===== config.mk =====
export PLATFORM = asap7
export DESIGN_NAME = neuron_timebase_flat
export DESIGN_NICKNAME = d
export VERILOG_FILES = /design/src/rtl/neuron_timebase_pkg.sv /design/src/rtl/neuron_timebase_if.sv /design/src/rtl/neuron_timebase_tick_divider.sv /design/src/rtl/neuron_timebase.sv /design/src/flat_wrapper.sv
export SDC_FILE = /design/constraint.sdc
export NUM_CORES = 1
export LEC_CHECK = 0
export BUFFER_PORTS_ARGS = -buffer_cell BUFx2_ASAP7_75t_R
export CELL_PAD_IN_SITES_DETAIL_PLACEMENT = 1
export CELL_PAD_IN_SITES_GLOBAL_PLACEMENT = 1
export CORE_ASPECT_RATIO = 0.75
export CORE_MARGIN = 0.5
export CORE_UTILIZATION = 45
export CORNER = TC
export DETAILED_ROUTE_END_ITERATION = 7
export PLACE_DENSITY_LB_ADDON = 0.25
export SLEW_MARGIN = 10
export SYNTH_ARGS = -nofsm -noshare
export SYNTH_HDL_FRONTEND = slang
export SYNTH_SLANG_ARGS = --single-unit
export TNS_END_PERCENT = 20

===== constraint.sdc =====
# times in ps, capacitances in fF
create_clock -name clk1 -period 650 [get_ports clk1]
set_clock_uncertainty 15 [all_clocks]
set_input_delay 97.5 -clock clk1 [delete_from_list [all_inputs] [get_ports clk1]]
set_output_delay 97.5 -clock clk1 [all_outputs]
set_load 10 [all_outputs]

===== src/rtl/neuron_timebase_pkg.sv =====
// Shared definitions for the neuron time-base block: phase encodings,
// spike counter width and a saturating increment helper.
package neuron_timebase_pkg;

  localparam logic [1:0] PH_COUNT = 2'd0;
  localparam logic [1:0] PH_READ  = 2'd1;
  localparam logic [1:0] PH_IDLE  = 2'd2;
  localparam logic [1:0] PH_WRITE = 2'd3;

  localparam int unsigned SPIKE_CNT_W = 32;

  typedef logic [SPIKE_CNT_W-1:0] spike_cnt_t;

  localparam spike_cnt_t SPIKE_CNT_MAX = '1;

  // Increment by one when en is set, holding at all-ones.
  function automatic spike_cnt_t sat_inc(input spike_cnt_t v, input logic en);
    return (en && (v != SPIKE_CNT_MAX)) ? v + spike_cnt_t'(1) : v;
  endfunction

endpackage


===== src/rtl/neuron_timebase_if.sv =====
// Control/status bundle of the neuron time-base.
// master: drives run, div_load, div_max_in, spike_in; observes the timing outputs.
// slave : the time-base itself.
interface neuron_timebase_if #(
  parameter int unsigned NN    = 8,
  parameter int unsigned DIV_W = 18
);
  import neuron_timebase_pkg::*;

  logic             run;
  logic             div_load;
  logic [DIV_W-1:0] div_max_in;
  logic             spike_in;

  logic             tick;
  logic             test_clk;
  logic [1:0]       phase;
  logic [NN-1:0]    neuron_index;
  logic             read_en;
  logic             write_en;
  logic             sim_tick;
  logic             spindle_tick;
  spike_cnt_t       spike_count_out;
  logic             spike_count_valid;

  modport master (
    output run, div_load, div_max_in, spike_in,
    input  tick, test_clk, phase, neuron_index, read_en, write_en,
           sim_tick, spindle_tick, spike_count_out, spike_count_valid
  );

  modport slave (
    input  run, div_load, div_max_in, spike_in,
    output tick, test_clk, phase, neuron_index, read_en, write_en,
           sim_tick, spindle_tick, spike_count_out, spike_count_valid
  );

endinterface


===== src/rtl/neuron_timebase_tick_divider.sv =====
// Programmable clock divider producing a one-cycle tick every div_max+1
// running cycles.
// Ports: clk1, reset_global (async, active-high), run (count enable),
//        div_load/div_max_in (terminal count update), tick (registered pulse).
module tick_divider
  import neuron_timebase_pkg::*;
#(
  parameter int unsigned DIV_W   = 18,
  parameter int unsigned DIV_RST = 49
) (
  input  logic             clk1,
  input  logic             reset_global,
  input  logic             run,
  input  logic             div_load,
  input  logic [DIV_W-1:0] div_max_in,
  output logic             tick
);

  logic [DIV_W-1:0] count_q, count_d;
  logic [DIV_W-1:0] max_q, max_d;
  logic             tick_d;

  // >= rather than == so a terminal count lowered below the current count
  // wraps on the next compare instead of running to 2^DIV_W.
  always_comb begin
    count_d = count_q;
    max_d   = max_q;
    tick_d  = 1'b0;
    if (run) begin
      if (count_q >= max_q) begin
        count_d = '0;
        tick_d  = 1'b1;
      end else begin
        count_d = count_q + DIV_W'(1);
      end
    end
    if (div_load) max_d = div_max_in;
  end

  always_ff @(posedge clk1 or posedge reset_global) begin
    if (reset_global) begin
      count_q <= '0;
      max_q   <= DIV_W'(DIV_RST);
      tick    <= 1'b0;
    end else begin
      count_q <= count_d;
      max_q   <= max_d;
      tick    <= tick_d;
    end
  end

endmodule


===== src/rtl/neuron_timebase.sv =====
// Neuron time-base: divides clk1 into time-step ticks, sequences neurons
// through count/read/idle/write phases, flags frame and spindle strobes and
// counts spikes per frame.
// Ports: clk1, reset_global (async, active-high), bus (neuron_timebase_if.slave).
module neuron_timebase
  import neuron_timebase_pkg::*;
#(
  parameter int unsigned NN      = 8,
  parameter int unsigned DIV_W   = 18,
  parameter int unsigned DIV_RST = 49,
  parameter int unsigned NSTROBE = 3
) (
  input  logic               clk1,
  input  logic               reset_global,
  neuron_timebase_if.slave   bus
);

  localparam int unsigned SEQ_W       = NN + 2;
  localparam int unsigned STROBE_STEP = (2 ** NN) / NSTROBE;

  logic             tick;
  logic [SEQ_W-1:0] seq_q, seq_d, seq_inc;
  logic             test_clk_q, test_clk_d;
  logic             sim_q, sim_d;
  logic             spin_q, spin_d;
  logic             valid_q, valid_d;
  spike_cnt_t       spk_q, spk_d;
  spike_cnt_t       out_q, out_d;
  logic             strobe_c;

  tick_divider #(
    .DIV_W   (DIV_W),
    .DIV_RST (DIV_RST)
  ) u_tick_divider (
    .clk1         (clk1),
    .reset_global (reset_global),
    .run          (bus.run),
    .div_load     (bus.div_load),
    .div_max_in   (bus.div_max_in),
    .tick         (tick)
  );

  assign seq_inc = seq_q + SEQ_W'(1);

  // Does the neuron index seq is about to reach sit on a strobe multiple?
  always_comb begin
    strobe_c = 1'b0;
    for (int unsigned k = 0; k < NSTROBE; k++) begin
      if (seq_inc[SEQ_W-1:2] == NN'(k * STROBE_STEP)) strobe_c = 1'b1;
    end
  end

  // Everything below advances only on a tick, so run low freezes it.
  always_comb begin
    seq_d      = seq_q;
    test_clk_d = test_clk_q;
    spk_d      = spk_q;
    out_d      = out_q;
    sim_d      = 1'b0;
    spin_d     = 1'b0;
    valid_d    = 1'b0;
    if (tick) begin
      seq_d      = seq_inc;
      test_clk_d = ~test_clk_q;
      sim_d      = (seq_inc == '0);
      spin_d     = (seq_inc[1:0] == PH_COUNT) && strobe_c;
      spk_d      = sat_inc(spk_q, (seq_q[1:0] == PH_WRITE) && bus.spike_in);
      // Frame wrap: publish the count including this tick's spike.
      if (seq_inc == '0) begin
        out_d   = spk_d;
        spk_d   = '0;
        valid_d = 1'b1;
      end
    end
  end

  always_ff @(posedge clk1 or posedge reset_global) begin
    if (reset_global) begin
      seq_q      <= '0;
      test_clk_q <= 1'b0;
      sim_q      <= 1'b0;
      spin_q     <= 1'b0;
      valid_q    <= 1'b0;
      spk_q      <= '0;
      out_q      <= '0;
    end else begin
      seq_q      <= seq_d;
      test_clk_q <= test_clk_d;
      sim_q      <= sim_d;
      spin_q     <= spin_d;
      valid_q    <= valid_d;
      spk_q      <= spk_d;
      out_q      <= out_d;
    end
  end

  assign bus.tick              = tick;
  assign bus.test_clk          = test_clk_q;
  assign bus.phase             = seq_q[1:0];
  assign bus.neuron_index      = seq_q[SEQ_W-1:2];
  assign bus.read_en           = (seq_q[1:0] == PH_READ);
  assign bus.write_en          = (seq_q[1:0] == PH_WRITE);
  assign bus.sim_tick          = sim_q;
  assign bus.spindle_tick      = spin_q;
  assign bus.spike_count_out   = out_q;
  assign bus.spike_count_valid = valid_q;

endmodule

===== src/flat_wrapper.sv =====
// flat-port wrapper written by rule: the top's interface ports become plain ports
module neuron_timebase_flat import neuron_timebase_pkg::*;
#(
  parameter int unsigned NN      = 8,
  parameter int unsigned DIV_W   = 18,
  parameter int unsigned DIV_RST = 49,
  parameter int unsigned NSTROBE = 3
)
  (clk1, reset_global, bus_run, bus_div_load, bus_div_max_in, bus_spike_in, bus_tick, bus_test_clk, bus_phase, bus_neuron_index, bus_read_en, bus_write_en, bus_sim_tick, bus_spindle_tick, bus_spike_count_out, bus_spike_count_valid);
  neuron_timebase_if #(.NN(NN), .DIV_W(DIV_W)) bus_i ();
  input  logic clk1;
  input  logic reset_global;
  input wire logic [$bits(bus_i.run)-1:0] bus_run;
  input wire logic [$bits(bus_i.div_load)-1:0] bus_div_load;
  input wire logic [$bits(bus_i.div_max_in)-1:0] bus_div_max_in;
  input wire logic [$bits(bus_i.spike_in)-1:0] bus_spike_in;
  output wire logic [$bits(bus_i.tick)-1:0] bus_tick;
  output wire logic [$bits(bus_i.test_clk)-1:0] bus_test_clk;
  output wire logic [$bits(bus_i.phase)-1:0] bus_phase;
  output wire logic [$bits(bus_i.neuron_index)-1:0] bus_neuron_index;
  output wire logic [$bits(bus_i.read_en)-1:0] bus_read_en;
  output wire logic [$bits(bus_i.write_en)-1:0] bus_write_en;
  output wire logic [$bits(bus_i.sim_tick)-1:0] bus_sim_tick;
  output wire logic [$bits(bus_i.spindle_tick)-1:0] bus_spindle_tick;
  output wire logic [$bits(bus_i.spike_count_out)-1:0] bus_spike_count_out;
  output wire logic [$bits(bus_i.spike_count_valid)-1:0] bus_spike_count_valid;
  assign bus_i.run = bus_run;
  assign bus_i.div_load = bus_div_load;
  assign bus_i.div_max_in = bus_div_max_in;
  assign bus_i.spike_in = bus_spike_in;
  assign bus_tick = bus_i.tick;
  assign bus_test_clk = bus_i.test_clk;
  assign bus_phase = bus_i.phase;
  assign bus_neuron_index = bus_i.neuron_index;
  assign bus_read_en = bus_i.read_en;
  assign bus_write_en = bus_i.write_en;
  assign bus_sim_tick = bus_i.sim_tick;
  assign bus_spindle_tick = bus_i.spindle_tick;
  assign bus_spike_count_out = bus_i.spike_count_out;
  assign bus_spike_count_valid = bus_i.spike_count_valid;
  neuron_timebase #(.NN(NN), .DIV_W(DIV_W), .DIV_RST(DIV_RST), .NSTROBE(NSTROBE)) u_core (.clk1(clk1), .reset_global(reset_global), .bus(bus_i));
endmodule

# Word level (Yosys, flattened, before mapping)
# Index checks and enable logic that the tools add are counted.
# classes
n_eq_ne	5
order_cmp	1
n_bitwise	1
addsub	3
n_reduce_logical	7
muxes	12
# op_table
op	count
2-to-1 mux 32 bit	2
adder 32 x 1 -> 32 bit (second input constant)	1
inequality test 32 bit (second input constant)	1
adder 18 x 1 -> 18 bit (second input constant)	1
>= comparator 18 bit	1
2-to-1 mux 18 bit	1
adder 10 x 1 -> 10 bit (second input constant)	1
zero test 10 bit	1
2-to-1 mux 1 bit	9
== test 8 x 7 -> 1 bit (second input constant)	1
== test 8 bit (second input constant)	1
zero test 8 bit	1
logical AND 1 bit	3
== test 2 x 1 -> 1 bit (second input constant)	1
== test 2 bit (second input constant)	1
zero test 2 bit	1
AND reduction 2 bit	1
inverter 1 bit	1
# totals
output_inout_bits	49
input_bits	23
ff_bits	115
word_cells	39

# Depth between registers and ports, before layout
# Gate-level depths: netlist of the first run.
# logic_depth
ltp_word	7
mapped_depth	10
depth_no_buf	7

# Modules after synthesis
# A second synthesis of the first run with hierarchy kept.
# hier_totals
hier_cells	676
area_unflattened_um2	95.936
# by_module_without_submodules
module	cells_each	n_inst	seq_area_each_um2	area_each_um2
neuron_timebase	475	1	29.189	65.872
tick_divider	201	1	14.026	30.064

# Worst setup path before layout of the first run
# No wires, ideal clock.
# synth_path
path_kind	reg-to-reg
start	register u_core.seq_q[2]
end	register u_core.out_q[21], in the netlist u_core.bus.spike_count_out[21]
n_path_buf	3
stages_incl_launch_ff	11
setup_slack_ps	237.2
setup_time_ps	21.9
required_ps	613.1
synth_period_minus_slack_ps	412.8
arrival_ps	375.9
path_cell_list	DFFASRHQNx1 OR4x1 OR4x1 OR4x1 BUFx3 OR2x2 BUFx6f INVx3 BUFx3 AND2x2 AO22x1
# synth_via
elab_chain_len	3
# synth_rtl
item	line_no	text
start, declared	neuron_timebase.sv:22	logic [SEQ_W-1:0] seq_q, seq_d, seq_inc;
start signal, assigned	neuron_timebase.sv:87	seq_q <= seq_d;
adder 10 x 1 -> 10 bit	neuron_timebase.sv:43	assign seq_inc = seq_q + SEQ_W'(1);
zero test 10 bit	neuron_timebase.sv:69	if (seq_inc == '0) begin
AND reduction 2 bit (no source line)	-	
end signal, assigned	neuron_timebase.sv:93	out_q <= out_d;
end, declared	neuron_timebase.sv:28	spike_cnt_t out_q, out_d;
# Every way passes these cells.
# A chain may end at the register's enable or synchronous reset.

# Final worst setup path of the first run
# layout_path
start	register u_core.seq_q[2]
end	register u_core.out_q[19], in the netlist u_core.bus.spike_count_out[19]
# Same word-level chain as after synthesis.

==> impl_metrics.toml, run 1 <==
[run_status]
outcome = "complete, no violations"

[floorplan]
die_area_sq_um = 244
ios = 72
rows = 46
dieWidth_microns = 17.9
core_area_sq_um = 209
die_h_microns = 13.7
start_util = 0.461

[setup_path]
max_stage_delay_ps = 77
crit_top_cell = "OR4x1"
cp_slowest_cell = "DFFASRHQNx1"
cp-start-kind = "register"
crit_start = "u_core.seq_q[2]"
r2r_slack_ps = 148
crit_fanout = 35
cp-end-kind = "register"
cp_data_arrival_time_ps = 549
crit_end = "u_core.bus.spike_count_out[19]"
r2r_start = "u_core.seq_q[2]"
critPathKind = "register to register"
critPathBufInv = 1
worstRegToRegCells = 7
timing.rr.end = "u_core.bus.spike_count_out[19]"
path_depth = 7
cp_top_family = "simple AND/OR/NAND/NOR gates"
required_ps = 698
path_cells = "OR4x1 -> OR4x1 -> OR4x1 -> OR2x2 -> INVx3 -> AND3x1 -> AO21x1"

[logic_synthesis]
yosys_warnings = 1
synth_area_sq_um = 96.2
synth_cell_type_count = 42
avgSynthCellArea_sq_um = 0.144
synth.top_cell.area_share = 0.449
synthTopCellsByCount = "114 x DFFASRHQNx1, 85 x INVx1, 61 x AO21x1"
synthTopCellsByArea = "DFFASRHQNx1 45%, AO21x1 5.5%, XNOR2x2 5.0%"
synth.most_common_cell = "DFFASRHQNx1"
ys_ff_latch = 114
synthFlopType = "DFFASRHQNx1"
yosysTopAreaCell = "DFFASRHQNx1"
synth-seq-area-share = 0.449
synthArstFlopShare = 1.00
synthCells = 668

[layout]
nFillCells = 1431
diodes = 0
nNetsFinal = 866
finish.instance_area_sq_um = 112
drive_above_1_share = 0.324
syn_to_final_growth_pct = 16.8

[route]
vias_per_cell = 7.08
vias = 6714
wl_m2_microns = 843
wl_m3_microns = 904
topRoutingLayerUsed = "M5"
wl_mm = 1.92
wl_per_cell_microns = 2.03
drc = 0
dr.pass1.iters = 3
first_iter_violations = 104
ant_nets = 0
dr_wl_m4_microns = 147

[timing]
slew_violations = 0
slew-limit-headroom = 0.242
setup_viol = 0
period_share = 0.772
tns_ps = 0
post-route-min-period_ps = 502
rsz0062_at_grt = "no"
max_freq_ghz = 1.99
worstMarginPinSlew_ps = 243
hold_violations = 0

[cts]
clk_latency_ps = 84
cts_hold_buf = 0
cts_resized = 0
cts_tree = "done"
h-tree-depth = 4
postCtsSetupRepairBufs = 0
cts_buffers = 17
cts.sinks = 114
cts-root-buf = "BUFx4"
clk_path_buf_depth = 2
cts.clk_slew.worst_paths_ps = 14

[global_route]
grt_pass1_wl_mm = 3.17
grt_usage = 0.101
grt_overflow_total = 0
grt_pass1_vias = 6475
grt_start_max_net_pins = 81

[hold_path]
hold_depth = 2
hold_path.class = "input pin to register"

[placed_design]
placed_area_sq_um = 107
io_buffers = 71
gp_congestion = 0.547
dp_hpwl_mm = 1.35

[power]
peakVddDrop_mv = 1.93
leakagePower_nw = 88.0
powerDensity_nw_per_um2 = 5460

[run]
cap_violations = 0
-- flip-flops by register name (all words and copies together) (netlist names) --
signal	cells
u_core.u_tick_divider.max_q	18
u_core.spk_q	32
u_core.u_tick_divider.count_q	18
u_core.bus.spindle_tick	1
u_core.bus.spike_count_out	32
u_core.seq_q	10
u_core.u_tick_divider.tick	1
u_core.bus.sim_tick	1
u_core.bus.test_clk	1
-- stage by stage --
step / hold slack [ps] / power (mW) / std cells / setup slack (ps) / util
5_1_grt: 17.2 / 0.633 / 948 / 133 / 0.538
6_report: 22.0 / 0.614 / 948 / 148 / 0.538
4_1_cts: 19.5 / 0.617 / 948 / 154 / 0.538
2_1_floorplan: 40.2 / 0.344 / 781 / 99.8 / -
3_3_place_gp: 43.3 / 0.362 / 916 / 165 / 0.512
3_5_place_dp: 43.0 / 0.366 / 916 / 155 / 0.512
-- cells by family after synthesis --
family / count (synthesis) / synth area share
simple gates: 205 / 0.200
compound gates: 183 / 0.205
buf+inv: 118 / 0.0656
flops: 114 / 0.449
xor+xnor: 47 / 0.0787
other cells: 1 / 0.000455
-- power breakdown --
part	switching, mW	internal [mW]	total, mW
combinational	0.0810	0.0788	0.160
sequential	0.0319	0.172	0.204
clock	0.0884	0.162	0.250
total	0.201	0.412	0.614
-- final cells by class --
cell class | count | area [sq um] | area share
timing repair buffer | 75 | 5.53 | 0.0492
sequential | 114 | 43.2 | 0.385
clock buffer | 27 | 5.09 | 0.0453
tie | 114 | 4.99 | 0.0444
tap | 92 | 2.68 | 0.0239
inverter | 86 | 3.82 | 0.0340
multi-input combinational | 435 | 46.6 | 0.415
clock inverter | 5 | 0.394 | 0.00351
-- cells in the final DEF, fill, tap and decap left out, types with 3 or more instances in the layout --
| cell type | n |
|---|---|
| AO21x1 | 61 |
| OAI21x1 | 39 |
| NAND2x1 | 35 |
| OR4x1 | 17 |
| AO221x1 | 4 |
| OA21x2 | 45 |
| INVx3 | 5 |
| AO22x1 | 7 |
| OR5x1 | 8 |
| INVx1 | 84 |
| BUFx10 | 22 |
| TIEHIx1 | 114 |
| DFFASRHQNx1 | 114 |
| OR3x1 | 30 |
| AND3x1 | 30 |
| AND4x1 | 3 |
| BUFx3 | 4 |
| OR2x2 | 11 |
| AND2x2 | 40 |
| XNOR2x2 | 30 |
| BUFx2 | 73 |
| OA211x2 | 9 |
| OAI22x1 | 4 |
| OA22x2 | 5 |
| NAND2x2 | 3 |
| AOI21x1 | 3 |
| OR4x2 | 4 |
| XOR2x2 | 15 |
| NOR2x1 | 14 |
| NOR3x1 | 4 |
-- worst min path at each step --
stage,startpoint,end,slack [ps]
after floorplan,u_core.bus.spike_count_out[31],u_core.bus.spike_count_out[31],40
after global placement,u_core.bus.spike_count_out[31],u_core.bus.spike_count_out[31],43
after detailed placement,u_core.bus.spike_count_out[31],u_core.bus.spike_count_out[31],43
after CTS,bus_run,u_core.u_tick_divider.count_q[2],20
after global routing,bus_div_max_in[1],u_core.u_tick_divider.max_q[1],17
final,bus_div_max_in[15],u_core.u_tick_divider.max_q[15],22
-- per-layer routing --
metal / vias to the layer above / GRT usage
M7: - / 0
M3: 302 / 0.196
M2: 3870 / 0.249
M5: 0 / 0.0219
M6: 0 / 0
M4: 45 / 0.0289
M1: 2497 / -
Note: power is estimated with default switching activity, not from simulation.
==> inputs of run 2 (changes only) <==
--- a/config.mk
+++ b/config.mk
@@ -5,12 +5,13 @@
 export SDC_FILE = /design/constraint.sdc
 export NUM_CORES = 1
 export LEC_CHECK = 0
+export ABC_AREA = 1
 export BUFFER_PORTS_ARGS = -buffer_cell BUFx2_ASAP7_75t_R
 export CELL_PAD_IN_SITES_DETAIL_PLACEMENT = 1
 export CELL_PAD_IN_SITES_GLOBAL_PLACEMENT = 1
 export CORE_ASPECT_RATIO = 0.75
 export CORE_MARGIN = 0.5
-export CORE_UTILIZATION = 45
+export CORE_UTILIZATION = 44
 export CORNER = TC
 export DETAILED_ROUTE_END_ITERATION = 7
 export PLACE_DENSITY_LB_ADDON = 0.25
==> constraint.sdc (replaced) <==
# times in ps, capacitances in fF
create_clock -name clk1 -period 461 [get_ports clk1]
set_clock_uncertainty 15 [all_clocks]
set_input_delay 69.15 -clock clk1 [delete_from_list [all_inputs] [get_ports clk1]]
set_output_delay 69.15 -clock clk1 [all_outputs]
set_load 10 [all_outputs]
==> impl_metrics.toml, run 2 <==
[layout]
nNetsFinal = 924
syn_to_final_growth_pct = 18.3
diodes = 0
drive_above_1_share = 0.268
final_cell_mix = "134 x NOR2x1, 114 x DFFASRHQNx1, 114 x TIEHIx1"
nFillCells = 1563
final_common_cell = "NOR2x1"

[route]
dr.pass1.iters = 4
vias_per_cell = 6.39
wl_per_cell_microns = 1.88
ant_nets = 0
drc = 0
first_iter_violations = 158
vias = 6452
wl_mm = 1.90

[logic_synthesis]
synth-seq-area-share = 0.433
synth.most_common_cell = "NOR2x1"
synthTopCellsByArea = "DFFASRHQNx1 43%, NOR2x1 12%, XOR2x2 9.0%"
avgSynthCellArea_sq_um = 0.144
synth_area_sq_um = 99.9
synthCells = 695
synthArstFlopShare = 1.00
synthTopCellsByCount = "134 x NOR2x1, 114 x DFFASRHQNx1, 103 x INVx1"
synth_cell_type_count = 39
synth.top_cell.area_share = 0.433
synthFlopType = "DFFASRHQNx1"
ys_ff_latch = 114
yosysTopAreaCell = "DFFASRHQNx1"
yosys_warnings = 1

[setup_path]
timing.rr.end = "u_core.spk_q[21]"
worstRegToRegCells = 7
cp_data_arrival_time_ps = 434
r2r_start = "u_core.seq_q[0]"
critPathKind = "register to register"
max_stage_delay_ps = 84
path_cells = "NOR2x2 -> NAND2x2 -> NOR2x2 -> AND3x4 -> NOR2x1 -> INVx2 -> OAI22x1"
cp-start-kind = "register"
path_depth = 7
critPathBufInv = 1
cp_slowest_cell = "DFFASRHQNx1"
cp_top_family = "simple AND/OR/NAND/NOR gates"
crit_fanout = 26
required_ps = 501
r2r_slack_ps = 66
crit_top_cell = "NOR2x2"
cp-end-kind = "register"

[power]
peakVddDrop_mv = 2.62
powerDensity_nw_per_um2 = 8790
leakagePower_nw = 87.4
power_mw = 1.04

[global_route]
grt_pass1_wl_mm = 3.09
grt_pass1_vias = 6341
grt_overflow_total = 0
grt_usage = 0.0941
grt_start_max_net_pins = 64

[cts]
cts-root-buf = "BUFx4"
cts.sinks = 114
cts_buffers = 17
cts.clk_slew.worst_paths_ps = 15
postCtsSetupRepairBufs = 0
cts_tree = "done"
clk_path_buf_depth = 2
clk_latency_ps = 84
h-tree-depth = 4

[hold_path]
hold_path.class = "input pin to register"
hold_depth = 3
hold-path-endpoint = "u_core.u_tick_divider.max_q[2]"
min-delay-start = "bus_div_max_in[2]"

[floorplan]
start_util = 0.445
core_area_sq_um = 225
ios = 72
rows = 48
die_area_sq_um = 258
die_h_microns = 14.0
dieWidth_microns = 18.4

[timing]
setup_viol = 0
tns_ps = 0
worst_hold_slack_ps = 6.54
post-route-min-period_ps = 395
worstMarginPinSlew_ps = 218
slew_violations = 0
max_freq_ghz = 2.53
hold_violations = 0
period_share = 0.856
slew-limit-headroom = 0.318
rsz0062_at_grt = "no"

[run_status]
outcome = "complete, no violations"

[placed_design]
gp_congestion = 0.545
dp_hpwl_mm = 1.39
io_buffers = 71

[run]
cap_violations = 0
## run 2: changes by cell type after synthesis, sizes merged, moves of 25 or more
cell,before,now
OA21,45,8
XNOR2,31,0
XOR2,16,57
OR3,32,7
NOR2,14,140
AND2,40,13
AOI21,3,33
## run 2: per-layer routing
| layer | GRT usage | wire length, microns |
|---|---|---|
| M7 | 0 | 0 |
| M6 | 0 | 0 |
| M5 | 0.0253 | 52 |
| M4 | 0.0250 | 112 |
| M3 | 0.186 | 924 |
| M2 | 0.224 | 808 |
## run 2: kinds of logic after synthesis
group / synth area share
AND/OR/NAND/NOR: 0.253
buffers and inverters: 0.0726
AO/OA/AOI/OAI: 0.140
flip-flops: 0.433
XOR/XNOR: 0.0917
adder cells (fa/ha/maj): 0.0105
other: 0.000438
## run 2: worst min-delay path, delay by kind of cell
kind,cells,cell delay [ps]
AOI/OAI and AO/OA,1,19
buffers and inverters,2,31
## run 2: worst max-delay path by stage
stage | slack [ps] | startpoint | endpoint
6_report | 66 | u_core.seq_q[0] | u_core.spk_q[21]
5_1_grt | 55 | u_core.seq_q[0] | u_core.spk_q[12]
4_1_cts | 73 | u_core.seq_q[0] | u_core.spk_q[21]
3_5_place_dp | 83 | u_core.spk_q[0] | u_core.bus.spike_count_out[3]
3_3_place_gp | 88 | u_core.seq_q[0] | u_core.spk_q[20]
2_1_floorplan | 105 | u_core.seq_q[0] | u_core.spk_q[15]
## run 2: power breakdown
part	switching [mW]	internal (mW)	total [mW]
Sequential	0.0709	0.293	0.364
Clock	0.126	0.228	0.355
Combinational	0.187	0.134	0.321
Total	0.384	0.655	1.04
## run 2: layout make-up
class | count | area [sq um] | area share
inverter | 107 | 4.78 | 0.0405
clock buffer | 27 | 5.09 | 0.0431
clock inverter | 5 | 0.394 | 0.00333
tie | 114 | 4.99 | 0.0422
multi-input combinational | 448 | 49.4 | 0.418
timing repair buffer | 99 | 7.54 | 0.0638
sequential | 114 | 43.2 | 0.366
tap | 96 | 2.80 | 0.0237
## run 2: through the flow
stage               instances  worst slack [ps]   util  area [sq um]
finish                   1010              66.3  0.526           118
global route             1010              54.8  0.526           118
CTS                      1010              72.7  0.526           118
detailed placement        960              82.8  0.496           111
global placement          960              88.3  0.496           111
floorplan                 808               105      -           105
## run 2: repair_timing
| action | 4_1_cts | 5_1_grt |
|---|---|---|
| endpoints found under the hold margin | 18 | 0 |
| gates resized for setup | 0 | 0 |
| endpoints found under the setup margin | 0 | 0 |
| hold buffers | 18 | 0 |
==> inputs of run 3 (changes only) <==
--- a/config.mk
+++ b/config.mk
@@ -5,7 +5,6 @@
 export SDC_FILE = /design/constraint.sdc
 export NUM_CORES = 1
 export LEC_CHECK = 0
-export ABC_AREA = 1
 export BUFFER_PORTS_ARGS = -buffer_cell BUFx2_ASAP7_75t_R
 export CELL_PAD_IN_SITES_DETAIL_PLACEMENT = 1
 export CELL_PAD_IN_SITES_GLOBAL_PLACEMENT = 1
==> impl_metrics.toml, run 3 (synthesis gave the netlist of run 1 again) <==
[run_status]
outcome = "complete, no violations"

[setup_path]
crit_top_cell = "OR4x1"
path_cells = "OR4x1 -> OR4x1 -> OR4x1 -> BUFx3 -> NAND2x2 -> BUFx3 -> OR4x1 -> OAI21x1"
cp_slowest_cell = "DFFASRHQNx1"
r2r_start = "u_core.seq_q[1]"
crit_start = "u_core.seq_q[1]"
critPathKind = "register to register"
r2r_slack_ps = 21
required_ps = 521
cp-end-kind = "register"
worstRegToRegCells = 8
cp-start-kind = "register"
max_stage_delay_ps = 76
crit_fanout = 32
timing.rr.end = "u_core.spk_q[16]"
cp_data_arrival_time_ps = 500

[placed_design]
io_buffers = 71
dp_hpwl_mm = 1.38
placed_cells = 930
gp_congestion = 0.531

[route]
wl_mm = 1.97
wl_per_cell_microns = 2.01
ant_nets = 0
vias_per_cell = 6.98
dr.pass1.iters = 4
drc = 0
vias = 6859
first_iter_violations = 129

[power]
p_sw_frac = 0.334
powerDensity_nw_per_um2 = 7520
p_sw_mw = 0.288
power_mw = 0.864
seq_power_share = 0.331
p_clk_frac = 0.400
leakagePower_nw = 91.7
internal_power_mw = 0.575
comb_power_share = 0.269
peakVddDrop_mv = 3.46

[floorplan]
ios = 72
rows = 47
die_h_microns = 13.8
die_area_sq_um = 249
core_area_sq_um = 216
dieWidth_microns = 18.1
start_util = 0.446

[cts]
clk_latency_ps = 84
cts_buffers = 17
cts_tree = "done"
cts_resized = 0
h-tree-depth = 4
cts.sinks = 114
clk_path_buf_depth = 2
cts.clk_slew.worst_paths_ps = 15
cts-root-buf = "BUFx4"

[timing]
period_share = 0.955
max_freq_ghz = 2.27
post-route-min-period_ps = 440
slew-limit-headroom = 0.463
tns_ps = 0
worstMarginPinSlew_ps = 172
slew_violations = 0
setup_viol = 0
rsz0062_at_grt = "no"
hold_violations = 0

[global_route]
grt_overflow_total = 0
grt_pass1_vias = 6443
grt_usage = 0.0993
grt_pass1_wl_mm = 3.19
grt_start_max_net_pins = 69

[layout]
final_cell_mix = "114 x DFFASRHQNx1, 114 x TIEHIx1, 93 x BUFx2"
nNetsFinal = 898
final_cells = 982
diodes = 0
syn_to_final_growth_pct = 19.3
drive_above_1_share = 0.348
nFillCells = 1498

[hold_path]
min-delay-start = "bus_div_max_in[0]"
hold_path.class = "input pin to register"
hold-path-endpoint = "u_core.u_tick_divider.max_q[0]"
hold_depth = 3

[run]
cap_violations = 0
## run 3: changes by cell type in the layout (fill, tap and decap cells not counted), moves of 24 or more
cell	change
XOR2x2	-41
OA21x2	+37
AO21x1	+26
AND3x1	+24
AND2x2	+28
XNOR2x2	+30
AOI21x1	-30
NOR2x1	-120
## run 3: final cells by class
type | instances | area (sq um) | share of cell area
timing repair buffer | 107 | 8.09 | 0.0705
clock inverter | 6 | 0.467 | 0.00407
inverter | 86 | 3.82 | 0.0333
sequential | 114 | 43.2 | 0.377
multi-input combinational | 435 | 46.6 | 0.406
clock buffer | 26 | 4.86 | 0.0423
tie | 114 | 4.99 | 0.0434
tap | 94 | 2.74 | 0.0239
## run 3: what timing repair did
action                                 4_1_cts  5_1_grt
endpoints found under the hold margin       19        9
hold buffers                                19        1
setup endpoints to repair                    0        0
setup buffers                                0        0
## run 3: worst max-delay path by stage
stage,end,slack (ps),cells past startpoint
floorplan,u_core.bus.spike_count_out[21],48,10
global placement,u_core.spk_q[16],38,8
detailed placement,u_core.spk_q[16],32,8
CTS,u_core.spk_q[9],25,8
global route,u_core.spk_q[9],8,8
finish,u_core.spk_q[16],21,8
## run 3: metal layers
| layer | vias up | wire [microns] | share of wire | global-route usage |
|---|---|---|---|---|
| M3 | 321 | 925 | 0.47 | 0.187 |
| M7 | - | 0 | 0 | 0 |
| M6 | 0 | 0 | 0 | 0 |
| M4 | 54 | 129 | 0.065 | 0.0237 |
| M1 | 2561 | - | - | - |
| M5 | 0 | 38 | 0.019 | 0.0234 |
| M2 | 3923 | 877 | 0.44 | 0.256 |
## run 3: critical path, delay by kind of cell, from the launching register on
family	cells	cell delay, ps
AOI/OAI and AO/OA	1	11
DFF	1	76
and+or+nand+nor	5	222
buffers and inverters	2	95
## run 3: power groups by stage
stage / Sequential (mW) / Clock [mW] / Combinational, mW
2_1_floorplan: 0.285 / 0 / 0.200
3_3_place_gp: 0.288 / 0 / 0.225
3_5_place_dp: 0.291 / 0 / 0.228
4_1_cts: 0.287 / 0.350 / 0.232
5_1_grt: 0.289 / 0.360 / 0.243
6_report: 0.286 / 0.345 / 0.232
## run 3: metrics by stage
stage / setup slack [ps] / area [sq um] / hold slack, ps / utilization
4_1_cts: 25.3 / 115 / 0.870 / 0.531
3_5_place_dp: 32.2 / 108 / 44.2 / 0.500
2_1_floorplan: 48.2 / 101 / 40.2 / -
5_1_grt: 8.13 / 115 / 4.86 / 0.532
6_report: 20.9 / 115 / 9.94 / 0.532
3_3_place_gp: 38.3 / 108 / 44.7 / 0.500
